**src/rtl/clkset_pkg.sv**
```systemverilog
// Shared clock-control constants: CLKSET field positions and controller state encoding.
package clkset_pkg;

  localparam int CLK_CFG_W      = 7;
  localparam int CLK_RESET_BIT  = 7;
  localparam int CLK_PLLENA_BIT = 6;
  localparam int CLK_OSCENA_BIT = 5;
  localparam int CLK_OSCM_LO    = 3;
  localparam int CLK_CLKSEL_HI  = 2;
  localparam int CLK_CLKSEL_LO  = 0;

  typedef enum logic {
    ST_IDLE   = 1'b0,
    ST_SETTLE = 1'b1
  } clk_state_e;

endpackage

```
**src/rtl/clk_settle.sv**
```systemverilog
// Reusable 16-bit settle timer: load a wait, count down to zero, flag the last cycle.
module clk_settle (
  input  logic        clk,
  input  logic        res,
  input  logic        load,
  input  logic [15:0] load_val,
  output logic [15:0] value,
  output logic        done
);

  logic [15:0] value_q;
  logic [15:0] value_d;

  // Saturates at zero so an idle timer never wraps.
  always_comb begin
    value_d = value_q;
    if (load) begin
      value_d = load_val;
    end else if (value_q != 16'd0) begin
      value_d = value_q - 16'd1;
    end
  end

  always_ff @(posedge clk) begin
    if (res) begin
      value_q <= 16'd0;
    end else begin
      value_q <= value_d;
    end
  end

  assign value = value_q;
  assign done  = (value_q == 16'd1);

endmodule

```
**src/rtl/clkset.sv**
```systemverilog
// CLKSET register: commits clock configuration, holding CLKSEL back while a newly
// enabled oscillator or PLL settles.
module clkset
  import clkset_pkg::*;
#(
  parameter logic [15:0] OSC_WAIT = 16'd1000,
  parameter logic [15:0] PLL_WAIT = 16'd100
) (
  input  logic                 clk,
  input  logic                 res,
  input  logic                 wr,
  input  logic [7:0]           wdata,
  output logic [CLK_CFG_W-1:0] cfg,
  output logic                 busy,
  output logic                 soft_res,
  output logic [7:0]           rd
);

  clk_state_e                   state_q, state_d;
  logic [CLK_CFG_W-1:0]         cfg_q, cfg_d;
  logic [CLK_CLKSEL_HI:0]       pend_q, pend_d;
  logic                         soft_q, soft_d;
  logic                         cnt_load;
  logic [15:0]                  cnt_load_val;
  logic [15:0]                  cnt_value;
  logic                         cnt_done;
  logic                         osc_rise;
  logic                         pll_rise;

  clk_settle u_settle (
    .clk      (clk),
    .res      (res),
    .load     (cnt_load),
    .load_val (cnt_load_val),
    .value    (cnt_value),
    .done     (cnt_done)
  );

  assign osc_rise = wdata[CLK_OSCENA_BIT] & ~cfg_q[CLK_OSCENA_BIT];
  assign pll_rise = wdata[CLK_PLLENA_BIT] & ~cfg_q[CLK_PLLENA_BIT];

  always_comb begin
    state_d      = state_q;
    cfg_d        = cfg_q;
    pend_d       = pend_q;
    soft_d       = 1'b0;
    cnt_load     = 1'b0;
    cnt_load_val = 16'd0;
    unique case (state_q)
      ST_IDLE: begin
        // An idle timer always reads zero; the check keeps a stray count from reopening a settle.
        if (wr && (cnt_value == 16'd0)) begin
          if (wdata[CLK_RESET_BIT]) begin
            soft_d = 1'b1;
          end else if (osc_rise || pll_rise) begin
            cfg_d        = {wdata[CLK_PLLENA_BIT:CLK_OSCM_LO], cfg_q[CLK_CLKSEL_HI:CLK_CLKSEL_LO]};
            pend_d       = wdata[CLK_CLKSEL_HI:CLK_CLKSEL_LO];
            cnt_load     = 1'b1;
            cnt_load_val = osc_rise ? OSC_WAIT : PLL_WAIT;
            state_d      = ST_SETTLE;
          end else begin
            cfg_d = wdata[CLK_CFG_W-1:0];
          end
        end
      end
      ST_SETTLE: begin
        if (cnt_done) begin
          cfg_d[CLK_CLKSEL_HI:CLK_CLKSEL_LO] = pend_q;
          state_d = ST_IDLE;
        end
      end
      default: state_d = ST_IDLE;
    endcase
  end

  always_ff @(posedge clk) begin
    if (res) begin
      state_q <= ST_IDLE;
      cfg_q   <= '0;
      pend_q  <= '0;
      soft_q  <= 1'b0;
    end else begin
      state_q <= state_d;
      cfg_q   <= cfg_d;
      pend_q  <= pend_d;
      soft_q  <= soft_d;
    end
  end

  assign cfg      = cfg_q;
  assign busy     = (state_q == ST_SETTLE);
  assign soft_res = soft_q;
  assign rd       = {1'b0, cfg_q};

endmodule

```
**config.mk**
```make
export PLATFORM = ihp-sg13g2
export DESIGN_NAME = clkset
export DESIGN_NICKNAME = d
export VERILOG_FILES = /design/src/rtl/clkset_pkg.sv /design/src/rtl/clk_settle.sv /design/src/rtl/clkset.sv
export SDC_FILE = /design/constraint.sdc
export NUM_CORES = 1
export LEC_CHECK = 0
export ABC_AREA = 1
export BUFFER_PORTS_ARGS = -buffer_cell sg13g2_buf_2
export CORE_AREA = 18 18 97 100
export CTS_BUF_LIST = sg13g2_buf_8 sg13g2_buf_16
export DETAILED_ROUTE_END_ITERATION = 8
export DIE_AREA = 0 0 115 118
export PLACE_DENSITY = 0.74
export SKIP_LAST_GASP = 1
export SYNTH_ARGS = -nofsm -noshare
export SYNTH_HDL_FRONTEND = slang
export SYNTH_SLANG_ARGS = --single-unit
```
**constraint.sdc**
```tcl
create_clock -name clk -period 3.5 [get_ports clk]
set_input_delay 0.7 -clock clk [delete_from_list [all_inputs] [get_ports clk]]
set_output_delay 0.7 -clock clk [all_outputs]
set_load 0.05 [all_outputs]
```
== Word-level counts from Yosys, hierarchy flattened ==
Index checks and enable logic that the tools add are counted.

* Register bits after elaboration: 28
* Bits of input ports: 11
* Output and inout port bits: 17
* Logic and storage cells: 47

* Add/subtract/negate cells: 1
* Eq/ne operators: 5
* Mux-type cells: 19
* Bitwise operators: 7
* Reduce and logical (&&, ||, !) cells: 9

{| class="wikitable"
|+ Operators with widths
! operator !! number
|-
| two-way mux 10 bit || 5
|-
| two-way mux 16 bit || 2
|-
| == test 16 x 1 -> 1 bit (second input constant) || 1
|-
| zero test 16 bit || 1
|-
| nonzero test 16 bit || 1
|-
| subtractor 16 x 1 -> 16 bit (second input constant) || 1
|-
| two-way mux 3 bit || 4
|-
| AND reduction 4 bit || 2
|-
| two-way mux 1 bit || 6
|-
| inequality test 2 bit (second input constant) || 3
|-
| case mux 3 bit (2 select lines) || 1
|-
| inverter 1 bit || 5
|-
| AND reduction 3 bit || 1
|-
| OR reduction 3 bit || 1
|-
| bitwise AND 1 bit || 2
|-
| inequality test 2 x 1 -> 1 bit (second input constant) || 1
|-
| case mux 1 bit (2 select lines) || 1
|-
| nonzero test 2 bit || 1
|-
| logical AND 1 bit || 1
|-
| logical OR 1 bit || 1
|}

== Depth between registers and ports, before layout ==
Gate-level depths: netlist of run 1.

* Word-level depth: 8
* Mapped depth: 9
* Gate-level depth less buffers: 9

== By module ==
Synthesis of run 1 repeated with hierarchy kept, for this count alone.

* Cells, all modules: 244
* Area, all modules: 3191.5 um^2

{| class="wikitable"
|+ Modules (own cells, without submodules)
! module !! instances !! cells each !! area each (um^2)
|-
| clk_settle || 1 || 130 || 1723.7
|-
| clkset || 1 || 114 || 1467.8
|}

== Worst setup path before layout of run 1 ==
OpenSTA, ideal clock, no wires.

* Path type: input port to flip-flop
* Start: input wr
* End: register u_settle.value_q[3] (netlist: u_settle.value[3])
* Library setup time: 0.119 ns
* Arrival: 1.337 ns
* Slack: 2.044 ns
* Stages: 7
* Path buffers: 1
* Path through: nor2b_1 nand2_2 nor2_2 nand2_2 buf_4 a21oi_1 nor2_1

* Longest elaborated chain between the ends: 4
* Elaborated cells between the ends (all ways): 7
* Those cells by class: mux (5); reduce/logical (2)

{| class="wikitable"
|+ Ends and longest elaborated chain
! what !! RTL line !! text
|-
| from (decl) || clkset.sv:11 || <nowiki>input logic wr,</nowiki>
|-
| logical AND 1 bit (*) || clkset.sv:52 || <nowiki>if (wr && (cnt_value == 16'd0)) begin</nowiki>
|-
| two-way mux 10 bit / two-way mux 1 bit (equally long branches) || clkset.sv:52 ||
|-
| two-way mux 10 bit / two-way mux 1 bit (equally long branches) || clkset.sv:49 || <nowiki>unique case (state_q)</nowiki>
|-
| two-way mux 16 bit / nonzero test 2 bit (equally long branches) || -- ||
|-
| to (signal assigned) || clk_settle.sv:28 || <nowiki>value_q <= value_d;</nowiki>
|-
| to (decl) || clk_settle.sv:11 || <nowiki>logic [15:0] value_q;</nowiki>
|}

Mark *: on every way between the ends. The rest lies on a longest branch, timed or not.
A chain may end at the register's enable or synchronous reset.

== Worst setup path after layout of run 1 ==
* Start: register u_settle.value_q[1] (netlist: u_settle.value[1])
* End: register u_settle.value_q[5] (netlist: u_settle.value[5])

* Longest elaborated chain between the ends: 5
* Elaborated cells between the ends (all ways): 11
* Those cells by class: add/sub (1); mux (6); reduce/logical (4)

{| class="wikitable"
|+ Ends and longest elaborated chain
! what
|-
| parallel branches: the longest is 5 deep, another holds subtractor 16 x 1 -> 16 bit
|}

Several ways; the timed one is not identified. The select of a mux whose other input is x is not followed.

==> flow_summary.yaml, run 1 <==
worst_setup_path:
  path_cells: "nor2_2 -> nand3_1 -> nor3_2 -> nand2_2 -> nor2_2 -> nand2_2 -> buf_1 -> nand2_2 -> inv_1 -> nor3_1"
  cp_slowest_cell: "nand3_1"
  critPathMaxFanout: 7
  cp_num_buf_inv: 2
  cpMostUsedCell: "nand2_2"
  reg2reg_to: "u_settle.value[5]"
  r2r_start: "u_settle.value[1]"
  critPathTopFamily: "simple AND/OR/NAND/NOR gates"
  crit_required_ps: 3510
  cp_data_arrival_time_ps: 1720
  slowest_delay_ps: 290
  r2r_cells: 10
  critical_path_class: "register to register"
  end_kind: "register"
  start_kind: "register"
  reg2reg_setup_slack_ps: 1790
yosys:
  ys_ff_latch: 28
  yosys.area.top_type_share_pct: 51.2
  avgSynthCellArea_um2: 14.7
  netlist_instances: 183
  synth_area_leaders: "dfrbpq_1, nand2_1, a21oi_1"
  yosys_warnings: 1
  ys_types: 23
  synth_area_um2: 2680
  synth_ff_type: "dfrbpq_1"
  synth_top_area_cell: "dfrbpq_1"
  post_synth_most_frequent_cells: "dfrbpq_1, nand2_1, inv_1, a21oi_1, nor2_1"
  synthMostInstantiatedCell: "dfrbpq_1"
  seq_area_frac_synth_pct: 51.2
route:
  firstDrtPassIters: 4
  post_drt_wl_per_cell_um: 18.4
  drt_iter0_drc: 44
  drc: 0
  final_antenna_net_count: 0
  wl_metal2_um: 2370
  vias: 1200
  drt_wl_total_um: 4310
  viasPerCell: 5.13
  dr_wl_metal3_um: 1870
  wl_metal4_um: 71
finish:
  drive_gt1_share_pct: 17.1
  antenna_cells: 0
  synthToLayoutAreaGrowth_pct: 18.3
  final_core_util_pct: 50.8
  post-route-cell-area_um2: 3170
  instances_no_fill: 234
  nets: 247
place:
  io_buffers: 26
  dp_hpwl_um: 3440
  dp.cells: 229
  place.gp.congestion: 0.494
  place_area_um2: 3060
timing:
  drv_fanout: 0
  setup_viol: 0
  whs_ps: 282
  skew_ps: 0.820
  hold_violations: 0
  rsz0062_at_grt: "false"
  fin_setup_tns_ps: 0
  fin_crit_sh_pct: 48.9
  drv_slew: 0
  min_period_ps: 1710
  max_freq_ghz: 0.585
  relSlewSlack_pct: 87.2
  worstMarginPinSlew_ps: 320
cts:
  ctsRootBufferMaster: "buf_8"
  hold_buffers: 0
  clk_pin_slew_worst_paths_ps: 30
  cts_made_buffers: 5
  cts_setup_buffers: 0
  cts-resized-gates: 0
  cts_tree: "done"
  cts_sinks: 28
  h-tree-depth: 2
  ctsLongestPathBuffers: 2
  clock_latency_ps: 140
floorplan:
  num_rows: 21
  nWellTaps: 0
  initial_core_util_pct: 42.9
  die_area_um2: 13600
  die_w_um: 115
  die_y_um: 118
  coreArea_um2: 6250
  pin_count: 28
outcome:
  status: "finished, final reports clean"
job:
  max_cap_viol_count: 0
power_and_ir_drop:
  power_switching_mw: 0.275
  p_seq_share_pct: 53.9
  pwr-share-comb_pct: 28.3
  clockPowerShare_pct: 17.8
  internal-power_mw: 0.719
  power_density_nw_per_um2: 313
  peakVddDrop_v: 0.00336
  switching_share_pct: 27.7
  p_leak_nw: 203
worst_hold_path:
  hold_depth: 2
  min-delay-start: "u_settle.value[15]"
  min_to: "u_settle.value[15]"
  hp-class: "register to register"
global_route:
  grt_usage_pct: 4.57
  grt_pass1_wl_um: 6850
  overflow: 0
  grt_max_degree: 9
  antenna_found_initial: 0
  grt_pass1_vias: 1174
[worst register-to-register path, stage delays in order, from the launching register on]
cell and delay [ps]:
dfrbpq_1 210, nor2_2 110, nand3_1 290, nor3_2 280, nand2_2 130, nor2_2 80, nand2_2 100, buf_1 170
nand2_2 70, inv_1 50, nor3_1 90
[kinds of logic (layout without fill, tap and decap cells)]
group	count (synthesis)	count (layout)	synth area share [%]
AND/OR/NAND/NOR	88	88	28.1
buffers and inverters	32	56	7.58
flip-flops	28	28	51.2
AO/OA/AOI/OAI	26	26	8.80
XOR/XNOR	7	7	3.79
other	2	29	0.541
[registers in the layout (all words and copies together), names as in the netlist]
name            count
busy                1
u_settle.value     16
pend_q              3
soft_res            1
cfg                 7
[metal layers]
layer   up-vias  GRT usage, %  part of all wire [%]
Metal4        0             0                   1.6
Metal2      504          11.3                    55
Metal5        -             0                     0
Metal3       17          7.37                    43
Metal1      679             -                     -
[how the worst max path moves through the flow]
stage / start / to / slack (ps) / cells past startpoint
2_1_floorplan: wr / u_settle.value[3] / 2040 / 7
3_3_place_gp: wr / u_settle.value[9] / 1810 / 9
3_5_place_dp: u_settle.value[1] / u_settle.value[5] / 1800 / 10
4_1_cts: u_settle.value[1] / u_settle.value[5] / 1790 / 10
5_1_grt: u_settle.value[1] / u_settle.value[8] / 1610 / 10
6_report: u_settle.value[1] / u_settle.value[5] / 1790 / 10
[through the flow]
stage                     setup slack, ps  total power [mW]
final                                1790             0.995
after global routing                 1610              1.05
after CTS                            1790              1.00
after detailed placement             1800             0.821
after global placement               1810             0.814
after floorplan                      2040             0.760
[cell type report]
| cell class | count | area, µm² |
|---|---|---|
| timing repair buffer | 31 | 272 |
| clock buffer | 5 | 118 |
| multi-input combinational | 121 | 1090 |
| fill | 379 | 3080 |
| inverter | 20 | 109 |
| tie | 29 | 210 |
| sequential | 28 | 1370 |
[power groups by stage]
stage	logic [mW]	clock network [mW]	registers [mW]
final	0.281	0.177	0.536
after global routing	0.312	0.195	0.542
after CTS	0.282	0.185	0.536
after detailed placement	0.280	0	0.541
after global placement	0.274	0	0.540
after floorplan	0.206	0	0.554
[cell usage in the layout, fill, tap and decap left out]
cell type	netlist	final
xnor2_1	4	4
inv_1	20	20
a21oi_1	18	18
nand3_1	10	10
nand2_1	25	25
dfrbpq_1	28	28
xor2_1	3	3
nor3_1	8	8
o21ai_1	8	8
nand4_1	2	2
nor3_2	1	1
nor2_2	4	4
buf_1	11	5
nor4_1	3	3
nand2b_1	3	3
nand2_2	4	4
buf_2	0	26
nand3b_1	1	1
and2_1	1	1
tielo	1	1
tiehi	1	28
nor2_1	18	18
buf_8	0	5
nor2b_1	8	8
Note: power is estimated with default switching activity, not from simulation.
==> run 2: changes to the inputs <==
--- a/config.mk
+++ b/config.mk
@@ -11,7 +11,7 @@
 export CTS_BUF_LIST = sg13g2_buf_8 sg13g2_buf_16
 export DETAILED_ROUTE_END_ITERATION = 8
 export DIE_AREA = 0 0 115 118
-export PLACE_DENSITY = 0.74
+export PLACE_DENSITY = 0.77
 export SKIP_LAST_GASP = 1
 export SYNTH_ARGS = -nofsm -noshare
 export SYNTH_HDL_FRONTEND = slang
==> constraint.sdc (replaced) <==
create_clock -name clk -period 1.5 [get_ports clk]
set_input_delay 0.3 -clock clk [delete_from_list [all_inputs] [get_ports clk]]
set_output_delay 0.3 -clock clk [all_outputs]
set_load 0.05 [all_outputs]
==> run 2 against run 1 <==
Worst hold slack improved by 2.4 ps. Non-clock buffer count increased by 3. Sequential power increased by 130%. Die area unchanged. Largest power group unchanged.
==> flow_summary.yaml, run 2 (synthesis results as in run 1) <==
cts:
  clock_latency_ps: 150
  ctsRootBufferMaster: "buf_8"
  cts_tree: "done"
  cts_sinks: 28
  h-tree-depth: 2
  cts_setup_buffers: 0
  clk_pin_slew_worst_paths_ps: 30
  cts-resized-gates: 0
  hold_buffers: 0
  ctsLongestPathBuffers: 2
  cts_made_buffers: 5
outcome:
  status: "finished, final reports clean"
global_route:
  grt_pass1_vias: 1287
  grt_usage_pct: 4.77
  grt_max_degree: 9
  antenna_found_initial: 0
  overflow: 0
  grt_pass1_wl_um: 7320
floorplan:
  coreArea_um2: 6250
  die_w_um: 115
  num_rows: 21
  initial_core_util_pct: 42.9
  die_area_um2: 13600
  nWellTaps: 0
  pin_count: 28
  die_y_um: 118
route:
  drc: 0
  wl_metal4_um: 59
  post_drt_wl_per_cell_um: 18.7
  drt_wl_total_um: 4420
  top_layer_used: "Metal4"
  dr_wl_metal3_um: 1920
  final_antenna_net_count: 0
  viasPerCell: 5.23
  vias: 1240
  firstDrtPassIters: 4
  wl_metal2_um: 2440
  drt_iter0_drc: 42
finish:
  largest_reg_flops: 16
  antenna_cells: 0
  final_core_util_pct: 51.1
  instances_no_fill: 237
  post-route-cell-area_um2: 3200
  synthToLayoutAreaGrowth_pct: 19.1
  drive_gt1_share_pct: 16.9
  layout_common_cells: "dfrbpq_1, tiehi, buf_2"
  nets: 250
power_and_ir_drop:
  switching_share_pct: 28.0
  p_seq_share_pct: 53.5
  pwr-share-comb_pct: 28.5
  clockPowerShare_pct: 17.9
  power_mw: 2.34
  peakVddDrop_v: 0.00486
  internal-power_mw: 1.69
  power_density_nw_per_um2: 733
  p_leak_nw: 204
  power_switching_mw: 0.656
timing:
  fin_setup_tns_ps: 0
  fin_crit_sh_pct: 88.4
  rsz0062_at_grt: "false"
  whs_ps: 284
  min_period_ps: 1330
  skew_ps: 3.93
  relSlewSlack_pct: 88.3
  setup_ws_ps: 174
  max_freq_ghz: 0.754
  setup_viol: 0
  drv_slew: 0
  drv_fanout: 0
  hold_violations: 0
  worstMarginPinSlew_ps: 292
place:
  place_area_um2: 3080
  io_buffers: 26
  preCtsSetupSlack_ps: 183
  place.gp.congestion: 0.495
  dp_hpwl_um: 3590
  dp.cells: 232
worst_setup_path:
  cp_data_arrival_time_ps: 1350
  critPathMaxFanout: 8
  cp_num_buf_inv: 1
  end_kind: "register"
  crit_required_ps: 1530
  path_cells: "nor2_1 -> nand3_1 -> nor3_2 -> nand2_2 -> nor2_2 -> nand2_2 -> buf_1 -> nand2_1 -> a21oi_1"
  start_kind: "register"
  critPathTopFamily: "simple AND/OR/NAND/NOR gates"
  cp_slowest_cell: "dfrbpq_1"
  critical_path_class: "register to register"
  slowest_delay_ps: 200
  cpMostUsedCell: "nand2_2"
worst_hold_path:
  hp-class: "register to register"
job:
  max_cap_viol_count: 0
[run 2: changes by cell type in the layout (fill, tap and decap cells not counted)]
cell,before,now
buf_1,5,8
[run 2: path summary, 6_finish.rpt]
kind,start,to,slack [ps],cells past startpoint
max,u_settle.value[9],pend_q[0],170,9
max reg2reg,u_settle.value[9],pend_q[0],170,9
min,u_settle.value[15],u_settle.value[15],280,2
min reg2reg,u_settle.value[15],u_settle.value[15],280,2
[run 2: per-layer routing]
| layer | vias up | track usage [%] |
|---|---|---|
| Metal5 | - | 0 |
| Metal3 | 16 | 7.83 |
| Metal4 | 0 | 0 |
| Metal2 | 541 | 11.6 |
| Metal1 | 683 | - |
[run 2: power by group through the flow]
| stage | clock network, mW | logic, mW | registers [mW] |
|---|---|---|---|
| floorplan | 0 | 0.481 | 1.29 |
| global placement | 0 | 0.668 | 1.26 |
| detailed placement | 0 | 0.665 | 1.26 |
| CTS | 0.430 | 0.669 | 1.25 |
| global route | 0.458 | 0.743 | 1.27 |
| finish | 0.420 | 0.668 | 1.25 |
[run 2: worst reg2reg max path, stage by stage (launching register included)]
cell	delay [ps]
dfrbpq_1	200
nor2_1	100
nand3_1	200
nor3_2	150
nand2_2	100
nor2_2	80
nand2_2	130
buf_1	150
nand2_1	50
a21oi_1	50
[run 2: layout make-up]
class	instances	area, µm²
clock buffers	5	118
fillers	365	3050
inverters	20	109
multi-input cells	121	1090
flip-flops and latches	28	1370
tie cells	29	210
repair buffers	34	294
==> run 3: changes to the inputs <==
--- a/config.mk
+++ b/config.mk
@@ -7,10 +7,10 @@
 export LEC_CHECK = 0
 export ABC_AREA = 1
 export BUFFER_PORTS_ARGS = -buffer_cell sg13g2_buf_2
-export CORE_AREA = 18 18 97 100
+export CORE_AREA = 35 35 114 117
 export CTS_BUF_LIST = sg13g2_buf_8 sg13g2_buf_16
 export DETAILED_ROUTE_END_ITERATION = 8
-export DIE_AREA = 0 0 115 118
+export DIE_AREA = 0 0 149 152
 export PLACE_DENSITY = 0.77
 export SKIP_LAST_GASP = 1
 export SYNTH_ARGS = -nofsm -noshare
==> run 3 against run 2 <==
Routed wire length up 9.0%. Clock skew is 2.7 ps lower. Cell count rose by 2.5%. Die area is 67% higher. Global-route usage is 1.8 points lower.
==> flow_summary.yaml, run 3 (synthesis results as in run 1) <==
job:
  max_cap_viol_count: 0
worst_hold_path:
  min-delay-start: "u_settle.value[15]"
  hp-class: "register to register"
  hold_depth: 2
  min_to: "u_settle.value[15]"
timing:
  relSlewSlack_pct: 88.6
  fin_setup_tns_ps: 0
  skew_ps: 1.23
  drv_slew: 0
  setup_viol: 0
  min_period_ps: 1330
  max_freq_ghz: 0.750
  setup_ws_ps: 167
  whs_ps: 285
  worstMarginPinSlew_ps: 285
  rsz0062_at_grt: "false"
  fin_crit_sh_pct: 88.9
  hold_violations: 0
  drv_fanout: 0
worst_setup_path:
  cp_slowest_cell: "nor3_1"
  slowest_delay_ps: 260
  r2r_start: "u_settle.value[12]"
  cp_num_buf_inv: 0
  critical_path_class: "register to register"
  reg2reg_setup_slack_ps: 170
  path_cells: "nor2_1 -> nand3_1 -> nor3_2 -> nand2_2 -> nor3_1 -> nand2_1 -> a21oi_1"
  critPathTopFamily: "simple AND/OR/NAND/NOR gates"
  cp_data_arrival_time_ps: 1350
  reg2reg_to: "pend_q[2]"
  critPathMaxFanout: 4
  start_kind: "register"
  end_kind: "register"
  r2r_cells: 7
  crit_required_ps: 1520
floorplan:
  nWellTaps: 0
  num_rows: 20
  pin_count: 28
  die_area_um2: 22600
  die_w_um: 149
  coreArea_um2: 5950
  initial_core_util_pct: 45.1
  die_y_um: 152
route:
  firstDrtPassIters: 4
  wl_metal2_um: 2540
  final_antenna_net_count: 0
  vias: 1221
  drt_iter0_drc: 47
  dr_wl_metal3_um: 2220
  wl_metal4_um: 52
  viasPerCell: 5.02
  drt_wl_total_um: 4820
  drc: 0
  post_drt_wl_per_cell_um: 19.8
global_route:
  overflow: 0
  antenna_found_initial: 0
  grt_max_degree: 9
  grt_pass1_wl_um: 7440
  grt_pass1_vias: 1230
  grt_usage_pct: 2.96
finish:
  drive_gt1_share_pct: 16.5
  synthToLayoutAreaGrowth_pct: 20.8
  nets: 256
  layout_common_cells: "dfrbpq_1, tiehi, buf_2"
  antenna_cells: 0
  largest_reg_flops: 16
  instances_no_fill: 243
power_and_ir_drop:
  pwr-share-comb_pct: 29.0
  p_leak_nw: 182
  p_seq_share_pct: 53.1
  power_switching_mw: 0.659
  switching_share_pct: 27.9
  peakVddDrop_v: 0.00834
  power_density_nw_per_um2: 729
  internal-power_mw: 1.70
  clockPowerShare_pct: 17.9
  power_mw: 2.36
place:
  dp_hpwl_um: 3940
  place.gp.congestion: 0.516
  dp.cells: 233
  io_buffers: 26
  preCtsSetupSlack_ps: 110
cts:
  hold_buffers: 0
  clock_latency_ps: 150
  ctsRootBufferMaster: "buf_8"
  cts-resized-gates: 0
  h-tree-depth: 2
  ctsLongestPathBuffers: 2
  cts_made_buffers: 5
  clk_pin_slew_worst_paths_ps: 30
  cts_tree: "done"
  cts_sinks: 28
outcome:
  status: "finished, final reports clean"
==> run 3: cell count changes in the layout (fill, tap and decap cells not counted), sizes merged <==
cell  delta
buf      +6
==> run 3: tightest hold or removal path, cell delays in order, from the launching register on <==
cell and delay [ps]:
dfrbpq_1 170, inv_1 40, nor3_1 40
==> run 3: area by class of cell <==
cell class / count / area (µm²)
Sequential cell: 28 / 1370
Timing Repair Buffer: 40 / 337
Tie cell: 29 / 210
Inverter: 20 / 109
Fill cell: 350 / 2710
Clock buffer: 5 / 118
Multi-Input combinational cell: 121 / 1090
==> run 3: through the flow <==
step	instance area [µm²]	util, %
after floorplan	2880	-
after global routing	3240	54.4
after global placement	3080	51.8
after CTS	3200	53.8
after detailed placement	3080	51.8
final	3240	54.4
==> run 3: worst max path at each step <==
stage / start / endpoint / depth (start not counted)
3_3_place_gp: u_settle.value[12] / u_settle.value[8] / 9
4_1_cts: u_settle.value[12] / u_settle.value[9] / 9
6_report: u_settle.value[12] / pend_q[2] / 7
3_5_place_dp: u_settle.value[12] / u_settle.value[9] / 9
2_1_floorplan: u_settle.value[1] / u_settle.value[3] / 9
5_1_grt: u_settle.value[13] / cfg[1] / 7
==> run 3: routing by layer <==
layer	global-route usage (%)	part of all wire [%]	vias up
Metal1	-	-	695
Metal2	6.80	53	511
Metal3	5.16	46	15
Metal4	0	1.1	0
Metal5	0	0	-
==> run 3: power groups by stage <==
stage / Sequential [mW] / Combinational (mW) / Clock, mW
floorplan: 1.29 / 0.481 / 0
global placement: 1.26 / 0.666 / 0
detailed placement: 1.26 / 0.669 / 0
CTS: 1.25 / 0.674 / 0.434
global route: 1.26 / 0.760 / 0.456
finish: 1.25 / 0.685 / 0.421
==> run 3: timing repair <==
item | 4_1_cts | 5_1_grt
endpoints found under the setup margin | 0 | 13
setup buffers | 0 | 5
endpoints found under the hold margin | 0 | 0
